--- config.mk ---
export PLATFORM = asap7
export DESIGN_NAME = fifo_rd_ptr_ctrl
export DESIGN_NICKNAME = d
export VERILOG_FILES = /design/src/rtl/fifo_pkg.sv /design/src/rtl/gray_ptr_sync.sv /design/src/rtl/fifo_rd_ptr_ctrl.sv
export SDC_FILE = /design/constraint.sdc
export NUM_CORES = 1
export LEC_CHECK = 0
export ABC_AREA = 1
export BUFFER_PORTS_ARGS = -buffer_cell BUFx2_ASAP7_75t_R
export CAP_MARGIN = 25
export CORE_MARGIN = 1.2
export CORE_UTILIZATION = 48
export CORNER = BC
export CTS_CLUSTER_DIAMETER = 8
export CTS_CLUSTER_SIZE = 16
export DETAILED_ROUTE_END_ITERATION = 10
export PLACE_DENSITY = 0.74
export SKIP_LAST_GASP = 1
export SYNTH_ARGS = -nofsm -noshare
export SYNTH_HDL_FRONTEND = slang
export SYNTH_HIERARCHICAL = 1
export SYNTH_MINIMUM_KEEP_SIZE = 0
export SYNTH_SLANG_ARGS = --single-unit
--- constraint.sdc ---
# times in ps, capacitances in fF
create_clock -name clk -period 380 [get_ports clk]
set_input_delay 57 -clock clk [delete_from_list [all_inputs] [get_ports clk]]
set_output_delay 57 -clock clk [all_outputs]
set_load 5 [all_outputs]
--- src/rtl/fifo_pkg.sv ---
// Shared pointer-coding helpers for the async FIFO read and write sides.
// Contents:
//   bin2gray()  binary -> reflected Gray
//   gray2bin()  reflected Gray -> binary
// Both work on a 32-bit container. Callers zero-extend narrower pointers
// and truncate the result, so one pair of functions serves every pointer
// width up to 32 bits. Zero-extension is safe because zero upper bits
// leave every prefix XOR used by gray2bin unchanged.
package fifo_pkg;

    localparam int PTR_MAX_W = 32;

    function automatic logic [PTR_MAX_W-1:0] bin2gray(input logic [PTR_MAX_W-1:0] b);
        return b ^ (b >> 1);
    endfunction

    function automatic logic [PTR_MAX_W-1:0] gray2bin(input logic [PTR_MAX_W-1:0] g);
        logic [PTR_MAX_W-1:0] b;
        b = g;
        for (int i = PTR_MAX_W - 2; i >= 0; i--) begin
            b[i] = b[i+1] ^ g[i];
        end
        return b;
    endfunction

endpackage

--- src/rtl/gray_ptr_sync.sv ---
// Multi-flop synchroniser for a Gray-coded pointer bus.
// The source changes at most one bit per source clock, so the captured
// value is always either the old or the new pointer.
// Ports:
//   clk    in   1   destination clock
//   reset  in   1   asynchronous, active-high; clears every stage to 0
//   d      in   W   Gray bus from the foreign clock domain
//   q      out  W   synchronised bus, STAGES destination edges late
module gray_ptr_sync #(
    parameter int W      = 5,
    parameter int STAGES = 2
) (
    input  logic         clk,
    input  logic         reset,
    input  logic [W-1:0] d,
    output logic [W-1:0] q
);

    logic [W-1:0] stg [STAGES];

    always_ff @(posedge clk or posedge reset) begin
        if (reset) begin
            for (int i = 0; i < STAGES; i++) begin
                stg[i] <= '0;
            end
        end else begin
            stg[0] <= d;
            for (int i = 1; i < STAGES; i++) begin
                stg[i] <= stg[i-1];
            end
        end
    end

    assign q = stg[STAGES-1];

endmodule

--- src/rtl/fifo_rd_ptr_ctrl.sv ---
// Read-side pointer and flag controller for the UART <-> ALU async FIFO.
// This block synchronises the write-domain Gray pointer and keeps the
// binary/Gray read pointer. It drives registered empty, almost_empty and
// level outputs. Each pointer carries one wrap bit, so all DEPTH entries
// are usable.
// Optional feature macro: FIFO_RD_UNDERFLOW_EN adds a sticky underflow flag.
// Ports:
//   clk           in   1         read-domain clock
//   reset         in   1         asynchronous, active-high
//   read          in   1         read request, honoured only while not empty
//   gray_wr_ptr   in   ADDR_W+1  Gray write pointer (write clock domain)
//   rd_addr       out  ADDR_W    RAM read address
//   gray_rd_ptr   out  ADDR_W+1  registered Gray read pointer to write side
//   empty         out  1         registered, no readable entry
//   almost_empty  out  1         registered, level <= AE_THRESH
//   level         out  ADDR_W+1  registered entry count 0..DEPTH
//   underflow     out  1         sticky read-while-empty (FIFO_RD_UNDERFLOW_EN only)
module fifo_rd_ptr_ctrl
    import fifo_pkg::*;
#(
    parameter int ADDR_W      = 4,
    parameter int SYNC_STAGES = 2,
    parameter int AE_THRESH   = 2
) (
    input  logic              clk,
    input  logic              reset,
    input  logic              read,
    input  logic [ADDR_W:0]   gray_wr_ptr,
    output logic [ADDR_W-1:0] rd_addr,
    output logic [ADDR_W:0]   gray_rd_ptr,
    output logic              empty,
    output logic              almost_empty,
`ifdef FIFO_RD_UNDERFLOW_EN
    output logic [ADDR_W:0]   level,
    output logic              underflow
`else
    output logic [ADDR_W:0]   level
`endif
);

    localparam int            PW   = ADDR_W + 1;
    localparam logic [PW-1:0] AE_T = PW'(AE_THRESH);

    logic [PW-1:0] wr_gray_s;
    logic [PW-1:0] wr_bin_s;
    logic [PW-1:0] rd_bin;
    logic [PW-1:0] rd_bin_nxt;
    logic [PW-1:0] rd_gray_nxt;
    logic [PW-1:0] level_nxt;
    logic          rd_inc;

    gray_ptr_sync #(
        .W      (PW),
        .STAGES (SYNC_STAGES)
    ) u_wr_sync (
        .clk   (clk),
        .reset (reset),
        .d     (gray_wr_ptr),
        .q     (wr_gray_s)
    );

    assign wr_bin_s = PW'(gray2bin(32'(wr_gray_s)));

    // The flags are computed from the next pointer. On the final read, empty
    // therefore rises on the same edge the pointer advances.
    always_comb begin
        rd_inc      = read & ~empty;
        rd_bin_nxt  = rd_bin + PW'(rd_inc);
        rd_gray_nxt = PW'(bin2gray(32'(rd_bin_nxt)));
        level_nxt   = wr_bin_s - rd_bin_nxt;
    end

    always_ff @(posedge clk or posedge reset) begin
        if (reset) begin
            rd_bin       <= '0;
            gray_rd_ptr  <= '0;
            empty        <= 1'b1;
            almost_empty <= 1'b1;
            level        <= '0;
        end else begin
            rd_bin       <= rd_bin_nxt;
            gray_rd_ptr  <= rd_gray_nxt;
            empty        <= (rd_gray_nxt == wr_gray_s);
            almost_empty <= (level_nxt <= AE_T);
            level        <= level_nxt;
        end
    end

    assign rd_addr = rd_bin[ADDR_W-1:0];

`ifdef FIFO_RD_UNDERFLOW_EN
    always_ff @(posedge clk or posedge reset) begin
        if (reset) begin
            underflow <= 1'b0;
        end else if (read && empty) begin
            underflow <= 1'b1;
        end
    end
`endif

endmodule
==> results of run 1 <==
registers in the layout (all words and copies together) (netlist names):
| register | flops |
|---|---|
| empty | 1 |
| rd_bin | 4 |
| u_wr_sync/stg | 5 |
| almost_empty | 1 |
| level | 5 |
| gray_rd_ptr | 5 |
| u_wr_sync/q | 5 |
stage by stage:
stage                     power [mW]  setup slack [ps]  hold WS, ps  std cells
final                         0.6348             92.97        14.78        261
after global routing          0.6618             78.88        13.22        261
after CTS                     0.6403             92.26        14.87        261
after detailed placement      0.5891             95.48        34.86        257
after global placement        0.5868             99.73        34.40        257
after floorplan               0.5322             90.65        34.25        193
per-layer routing:
layer,routed length [um],share of wire
M2,117,0.37
M3,164,0.52
M4,25,0.079
M5,8,0.025
M6,0,0
M7,0,0
logic make-up (layout without fill, tap and decap cells):
| family | after synthesis | in the layout | synth area share |
|---|---|---|---|
| other cells | 2 | 26 | 0.003699 |
| xor+xnor | 16 | 16 | 0.1085 |
| compound gates | 32 | 32 | 0.1578 |
| simple gates | 43 | 43 | 0.1825 |
| buf+inv | 49 | 67 | 0.1221 |
| fa+ha+maj | 1 | 1 | 0.008631 |
| flops | 26 | 26 | 0.4168 |
layout by cell type (no fill, tap or decap):
cell and count:
INVx1 26, DFFASRHQNx1 26, TIEHIx1 26, BUFx2 26
OAI21x1 17, NAND2x1 16, XOR2x2 15, AOI21x1 15
NOR2x1 14, INVx3 11, AND2x2 4, NAND3x1 3
NAND2x2 2, INVx2 2, NOR3x1 2, XNOR2x2 1
INVx4 1, AND4x1 1, NOR2x2 1, FAx1 1
BUFx8 1
worst max-delay path, cell delays in order (launching register included):
cell         delay [ps]
DFFASRHQNx1          50
INVx3                14
XOR2x2               38
NOR2x1               17
OAI21x1              17
AOI21x1              12
OAI21x1              19
FAx1                 36
NAND3x1              27
NAND2x1              13
AOI21x1              13
OAI21x1              12
NOR2x2                7
cell usage after synthesis:
library cell,count
AND4x1,1
BUFx2,7
NAND2x2,2
DFFASRHQNx1,26
NAND2x1,16
INVx3,11
NOR2x1,14
BUFx3,1
XNOR2x2,1
OAI21x1,17
TIEHIx1,2
NOR3x1,2
BUFx6f,1
NOR2x2,1
INVx2,2
INVx4,1
INVx1,26
FAx1,1
NAND3x1,3
AND2x2,4
AOI21x1,15
XOR2x2,15
power groups by stage:
stage                     Clock [mW]  Sequential [mW]  Combinational, mW
final                         0.0534            0.168              0.413
after global routing          0.0562            0.170              0.436
after CTS                     0.0540            0.168              0.418
after detailed placement           0            0.172              0.417
after global placement             0            0.171              0.416
after floorplan                    0            0.166              0.366
area by class of cell:
cell class	count	area (sq um)
Inverter	40	2.143
Clock buffer	4	0.3937
Timing Repair Buffer	23	1.677
Tie cell	26	1.137
Fill cell	250	19.54
Multi-Input combinational cell	92	10.82
Sequential cell	26	9.856
Tap cell	50	1.458
how the worst min path moves through the flow:
| stage | start | endpoint | slack [ps] | cells past startpoint |
|---|---|---|---|---|
| CTS | gray_wr_ptr[4] | u_wr_sync/stg[9]$_DFF_PP0_ | 15 | 1 |
| finish | gray_wr_ptr[4] | u_wr_sync/stg[9]$_DFF_PP0_ | 15 | 1 |
| global placement | u_wr_sync/stg[5]$_DFF_PP0_ | u_wr_sync/q[0]$_DFF_PP0_ | 34 | 1 |
| floorplan | u_wr_sync/stg[5]$_DFF_PP0_ | u_wr_sync/q[0]$_DFF_PP0_ | 34 | 1 |
| detailed placement | u_wr_sync/stg[5]$_DFF_PP0_ | u_wr_sync/q[0]$_DFF_PP0_ | 35 | 1 |
| global route | gray_wr_ptr[0] | u_wr_sync/stg[5]$_DFF_PP0_ | 13 | 1 |
==> out/metrics.cfg, run 1 <==
[outcome]
status=finished, final reports clean

[global_routing]
use_m4=0.01806
grt_overflow=0
grt_max_degree=17
gr-usage-m2=0.1010
grt_pass1_wl_um=565
use_m3=0.1062
grt_pass1_vias=1310
grt.total_usage=0.05019
busiest_layer=M3

[setup_path]
critPathCapture=almost_empty$_DFF_PP1_
cp-startpoint=u_wr_sync/q[4]$_DFF_PP0_
rr_endpoint=almost_empty$_DFF_PP1_
crit_path_start_kind=flip-flop
cp.arrival_ps=315
r2r_start=u_wr_sync/q[4]$_DFF_PP0_
critPathKind=flip-flop to flip-flop
cp_max_fo=7
critPathCaptureType=flip-flop
worstPathRequired_ps=408
r2r_cells=12
rrSetupSlack_ps=93

[cells_and_area]
fin_nets=221
num_antenna_cells=0
drive_gt1_frac=0.3033
finalCoreUtilization=0.5845
syn2layout_area_growth_pct=16.21
stdcell_area_sq_um=27.48

[die]
core_sq_um=47.02
start_util=0.5030
die_x_um=9.419
rows=25
die_h_um=9.419
num_io_pins=24
die-area_sq_um=88.72

[sta]
finalCriticalPeriod_ps=287.0
rsz0062_at_grt=no
timing.fmax_mhz=3484
worst_pin_slew_ps=108.8
fin_tns_setup_ps=0
slew_headroom=0.6600
timing.final.hold_violations=0
finalClockSkew_ps=3.132
finalSetupViolCount=0
period_share=0.7553
drv_slew=0

[yosys]
netlist_area_sq_um=23.65
syn_inst=169
synthTopCellsByArea=DFFASRHQNx1 42%, XOR2x2 10%, OAI21x1 8.4%
synth_top_cell_by_area=DFFASRHQNx1
ys_warn_count=33
ys_ff_latch=26
avgSynthCellArea_sq_um=0.1399
synth_cell_types=22
ys_seq_area_frac=0.4168
synth_top_area_frac=0.4168

[clock_network]
post-cts-setup-buffers=0
cts_buffers=3
cts_tree=done
root_buffer=BUFx2
clk_path_buf_depth=2
clock_latency_ps=37
hold_buffers=0
cts.sinks=26
path_clk_slew_ps=32
cts_resized=0
h-tree-depth=1

[detailed_routing]
drtAntennaViolNets=0
drc=0
first_iter_violations=22
routedWlPerCell_um=1.207
viasPerCell=5.038
vias=1315
dr.pass1.iters=2
drt_wl_total_um=315

[place]
dp_hpwl_um=281
numPortBuffers=23
routabilityCongestion=0.4826
placed_cell_area_sq_um=27.09

[hold_path]
hold_path_class=input port to flip-flop

[power_and_ir_drop]
power_frac_comb=0.651
power_frac_clock=0.084
switchingPower_mw=0.2954
p_int_mw=0.3394
seq_power_share=0.264
p_leak_nw=12.98
vdd_drop_max_uv=4138
power_density_nw_per_um2=23100
p_sw_frac=0.4653

[flow_run]
drv_cap=0

Power figures use the tool's default switching activity.
==> run 2: changes to the inputs <==
--- a/config.mk
+++ b/config.mk
@@ -14,7 +14,7 @@
 export CTS_CLUSTER_DIAMETER = 8
 export CTS_CLUSTER_SIZE = 16
 export DETAILED_ROUTE_END_ITERATION = 10
-export PLACE_DENSITY = 0.74
+export PLACE_DENSITY = 0.76
 export SKIP_LAST_GASP = 1
 export SYNTH_ARGS = -nofsm -noshare
 export SYNTH_HDL_FRONTEND = slang
==> constraint.sdc (replaced) <==
# times in ps, capacitances in fF
create_clock -name clk -period 230 [get_ports clk]
set_input_delay 34.5 -clock clk [delete_from_list [all_inputs] [get_ports clk]]
set_output_delay 34.5 -clock clk [all_outputs]
set_load 5 [all_outputs]
==> run 2 against run 1 <==
The flow now finishes with violations (negative setup slack). Combinational power rose by 87%. Utilization grew 8.5 points. Register-to-register slack got worse by 120 ps. Cell count up 17%. Critical path depth rose by 1. Clock power up 24%. Via count is 12% higher. Critical endpoint unchanged. Largest cell class unchanged. Highest routed layer unchanged.
==> out/metrics.cfg, run 2 (synthesis results as in run 1) <==
[outcome]
status=finished with violations
violations=negative setup slack

[clock_network]
cts_tree=done
root_buffer=BUFx2
cts_buffers=3
h-tree-depth=1
clock_latency_ps=36
clk_path_buf_depth=2
path_clk_slew_ps=30
cts.sinks=26

[detailed_routing]
dr.pass1.iters=2
drt_wl_total_um=348
drc=0
vias=1477
drtAntennaViolNets=0
routed-wl-m3_um=185
first_iter_violations=12
viasPerCell=4.843
routedWlPerCell_um=1.141
wl_m2_um=129
wl_m4_um=25

[cells_and_area]
fin_nets=266
num_antenna_cells=0
layout_commonest_cell=BUFx3
syn2layout_area_growth_pct=33.11
layout_common_cells=36 x BUFx3, 32 x BUFx2, 26 x INVx1, 26 x DFFASRHQNx1, 26 x TIEHIx1
drive_gt1_frac=0.4353

[die]
die_h_um=9.419
core_sq_um=47.02
die_x_um=9.419
rows=25
die-area_sq_um=88.72
num_io_pins=24
start_util=0.5030

[sta]
rsz0062_at_grt=yes
timing.fmax_mhz=3935
period_share=1.105
worst_pin_slew_ps=65.03
slew_headroom=0.7968
timing.final.hold_violations=0
finalClockSkew_ps=2.998
setup_ws_ps=-24.16
drv_slew=0
finalCriticalPeriod_ps=254.2
finalSetupViolCount=4
fin_tns_setup_ps=-72.73

[setup_path]
cp.arrival_ps=278
crit_buf_inv=3
crit_chain=INVx3, XOR2x2, BUFx6f, NAND2x2, AOI21x1, NOR2x1, FAx1, INVx1, OAI21x1, NAND2x1, AOI21x1, OAI21x1, NOR2x2
crit_path_start_kind=flip-flop
cp-startpoint=u_wr_sync/q[3]$_DFF_PP0_
cp_max_fo=4
worstPathRequired_ps=254
critPathKind=flip-flop to flip-flop
path_delay_family=flip-flops
critical-path-max-stage-delay_ps=49
critical-path-slowest-cell=DFFASRHQNx1
critPathCaptureType=flip-flop
r2r_start=u_wr_sync/q[3]$_DFF_PP0_

[flow_run]
drv_cap=0

[power_and_ir_drop]
seq_power_share=0.247
power_frac_comb=0.693
p_int_mw=0.6092
power_density_nw_per_um2=35440
switchingPower_mw=0.5063
p_sw_frac=0.4539
vdd_drop_max_uv=6135
p_leak_nw=16.57
finalPower_mw=1.116
power_frac_clock=0.059

[global_routing]
grt_pass1_vias=1484
gr-usage-m2=0.1194
use_m3=0.1224
busiest_layer=M3
grt.total_usage=0.05703
grt_pass1_wl_um=646
grt_max_degree=17
grt_overflow=0
use_m4=0.01806

[place]
numPortBuffers=23
routabilityCongestion=0.4961
dp_hpwl_um=304.7

[hold_path]
hold_path_class=input port to flip-flop
hold_path.startpoint=gray_wr_ptr[3]

[run 2: path summary, 6_finish.rpt]
check                                              to  slack, ps  depth (start not counted)
max in group asynchronous             empty$_DFF_PP1_        173                          4
min in group asynchronous    u_wr_sync/q[3]$_DFF_PP0_          7                          3
max reg2reg                    almost_empty$_DFF_PP1_        -24                         13
max                            almost_empty$_DFF_PP1_        -24                         13
min reg2reg                  u_wr_sync/q[1]$_DFF_PP0_         35                          1
min                        u_wr_sync/stg[8]$_DFF_PP0_          5                          2
[run 2: worst register-to-register path, delay by kind of cell, from the launching register on]
| family | cells | stage delay (ps) |
|---|---|---|
| buffers and inverters | 3 | 42 |
| adder cells (fa/ha/maj) | 1 | 36 |
| XOR/XNOR | 1 | 30 |
| AND/OR/NAND/NOR | 4 | 39 |
| flip-flops | 1 | 49 |
| AO/OA/AOI/OAI | 4 | 46 |
[run 2: metal layers]
layer,vias to the layer above,share of wire
M7,-,0
M6,0,0
M4,9,0.072
M1,639,-
M2,785,0.37
M3,44,0.53
M5,0,0.023
[run 2: area by class of cell]
cell class / count / area, sq um
Timing Repair Buffer: 68 / 5.672
Sequential cell: 26 / 9.856
Inverter: 40 / 2.143
Tie cell: 26 / 1.137
Fill cell: 253 / 15.54
Multi-Input combinational cell: 92 / 10.99
Tap cell: 50 / 1.458
Clock buffer: 3 / 0.2187
[run 2: timing repair]
action / 4_1_cts / 5_1_grt
pin swaps: 14 / 12
hold buffers: 6 / 0
gates resized for setup: 4 / 1
hold endpoints to repair: 15 / 0
setup buffers: 5 / 3
endpoints found under the setup margin: 5 / 5
[run 2: per-stage QoR]
stage	instances	setup slack [ps]	util	hold WS, ps	cell area (sq um)
6_report	305	-24.16	0.6695	5.264	31.48
5_1_grt	305	-35.43	0.6695	3.189	31.48
4_1_cts	302	-24.58	0.6633	4.563	31.19
3_5_place_dp	288	-21.50	0.6350	34.61	29.86
3_3_place_gp	288	-18.65	0.6350	34.34	29.86
2_1_floorplan	193	-50.91	-	24.53	24.71
[run 2: power groups by stage]
stage	Clock (mW)	Sequential (mW)	Combinational, mW
2_1_floorplan	0	0.274	0.605
3_3_place_gp	0	0.280	0.743
3_5_place_dp	0	0.281	0.748
4_1_cts	0.0683	0.276	0.771
5_1_grt	0.0727	0.280	0.813
6_report	0.0663	0.276	0.774
==> run 3: changes to the inputs <==
--- a/config.mk
+++ b/config.mk
@@ -14,7 +14,7 @@
 export CTS_CLUSTER_DIAMETER = 8
 export CTS_CLUSTER_SIZE = 16
 export DETAILED_ROUTE_END_ITERATION = 10
-export PLACE_DENSITY = 0.76
+export PLACE_DENSITY = 0.72
 export SKIP_LAST_GASP = 1
 export SYNTH_ARGS = -nofsm -noshare
 export SYNTH_HDL_FRONTEND = slang
==> run 3 against run 2 <==
The run still ends with negative setup slack unresolved. Sequential power barely moved. Power rose by 0.83%. Clock power rose by 32%. Sequential share of layout area fell by 0.26 points. Via count rose by 3.5%. Critical path type unchanged. Largest cell class unchanged.
==> out/metrics.cfg, run 3 (synthesis results as in run 1) <==
[setup_path]
r2r_cells=11
critPathKind=flip-flop to flip-flop
cp.depth=11
critical-path-slowest-cell=DFFASRHQNx1
rrSetupSlack_ps=-30
critPathCaptureType=flip-flop
critical-path-max-stage-delay_ps=50
cp-startpoint=u_wr_sync/q[3]$_DFF_PP0_
crit_buf_inv=2
crit_chain=INVx3, XOR2x2, NOR2x1, OAI21x1, AOI21x1, OAI21x1, FAx1, INVx1, AOI21x1, OAI21x1, NOR2x2
cp.arrival_ps=285
worstPathRequired_ps=255
r2r_start=u_wr_sync/q[3]$_DFF_PP0_
cp_max_fo=4
rr_endpoint=almost_empty$_DFF_PP1_
critPathCapture=almost_empty$_DFF_PP1_
crit_path_start_kind=flip-flop
path_delay_family=compound AO/OA/AOI/OAI gates
cpMostUsedCell=OAI21x1

[global_routing]
grt_pass1_wl_um=678
grt_pass1_vias=1591
grt_max_degree=17
grt.total_usage=0.05967
grt_overflow=0

[clock_network]
path_clk_slew_ps=31
cts.sinks=26
h-tree-depth=1
cts_buffers=3
clk_path_buf_depth=2
cts_tree=done
clock_latency_ps=37
root_buffer=BUFx2

[sta]
rsz0062_at_grt=yes
finalSetupViolCount=4
fin_tns_setup_ps=-75.09
timing.fmax_mhz=3845
drv_slew=0
slew_headroom=0.7996
period_share=1.131
timing.final.hold_violations=0
setup_ws_ps=-30.07
finalCriticalPeriod_ps=260.1
worst_pin_slew_ps=64.13
finalClockSkew_ps=3.008

[cells_and_area]
drive_gt1_frac=0.4375
final_cells=306
fill_cells=244
fin_nets=266
layout_commonest_cell=BUFx3
syn2layout_area_growth_pct=34.22
num_antenna_cells=0
layout_common_cells=35 x BUFx3, 32 x BUFx2, 26 x INVx1, 26 x DFFASRHQNx1, 26 x TIEHIx1
finalCoreUtilization=0.6750

[hold_path]
hold_path_class=input port to flip-flop
hold_path.startpoint=gray_wr_ptr[1]

[detailed_routing]
viasPerCell=4.993
wl_m2_um=127
vias=1528
dr.pass1.iters=2
wl_m4_um=28
drt_wl_total_um=385
first_iter_violations=13
drc=0
drtAntennaViolNets=0
routed-wl-m3_um=219
routedWlPerCell_um=1.258

[power_and_ir_drop]
vdd_drop_max_uv=7773
p_leak_nw=16.79
power_density_nw_per_um2=35440

[die]
die-area_sq_um=88.72
core_sq_um=47.02
rows=25
num_io_pins=24
die_h_um=9.419
die_x_um=9.419
start_util=0.5030

[place]
numPortBuffers=23
dp_hpwl_um=323.7
dp.cells=289
routabilityCongestion=0.5200
pre_cts_ws_ps=-22.52

[outcome]
violations=negative setup slack
status=finished with violations

[flow_run]
drv_cap=0

==> run 3: through the flow <==
stage               power (mW)  hold WS (ps)  instance area [sq um]
finish                   1.125         4.498                  31.74
global route             1.171         2.437                  31.74
CTS                      1.127         3.936                  31.22
detailed placement       1.031         34.55                  30.01
global placement         1.022         34.48                  30.01
floorplan               0.8788         24.53                  24.71
==> run 3: cell type report <==
type / count / area [sq um] / share of cell area
clock buffers: 4 / 0.3937 / 0.01240
inverters: 40 / 2.143 / 0.06752
multi-input cells: 92 / 10.99 / 0.3463
flip-flops and latches: 26 / 9.856 / 0.3105
well taps: 50 / 1.458 / 0.04593
tie cells: 26 / 1.137 / 0.03583
repair buffers: 68 / 5.759 / 0.1814
==> run 3: what timing repair did <==
action                                  CTS  global route
endpoints found under the setup margin    4             6
setup buffers                             3             4
endpoints found under the hold margin    15             0
resized for setup                         2             3
pin swaps                                 5            10
hold buffers                              6             0
==> run 3: per-layer routing <==
metal	GRT usage	part of all wire	vias up
M6	0	0	0
M7	0	0	-
M1	-	-	640
M5	0.01590	0.023	0
M4	0.01806	0.073	12
M2	0.1127	0.33	825
M3	0.1387	0.57	51
==> run 3: worst min-delay path by stage <==
| stage | endpoint | slack, ps | cells past startpoint |
|---|---|---|---|
| floorplan | u_wr_sync/stg[5]$_DFF_PP0_ | 25 | 0 |
| global placement | u_wr_sync/q[0]$_DFF_PP0_ | 34 | 1 |
| detailed placement | u_wr_sync/q[2]$_DFF_PP0_ | 35 | 1 |
| CTS | u_wr_sync/stg[7]$_DFF_PP0_ | 4 | 2 |
| global route | u_wr_sync/stg[6]$_DFF_PP0_ | 2 | 2 |
| finish | u_wr_sync/stg[6]$_DFF_PP0_ | 4 | 2 |
==> run 3: power breakdown <==
part	internal [mW]	switching (mW)
Combinational	0.341	0.418
Sequential	0.241	0.0367
Clock	0.0375	0.0503
Total	0.619	0.505
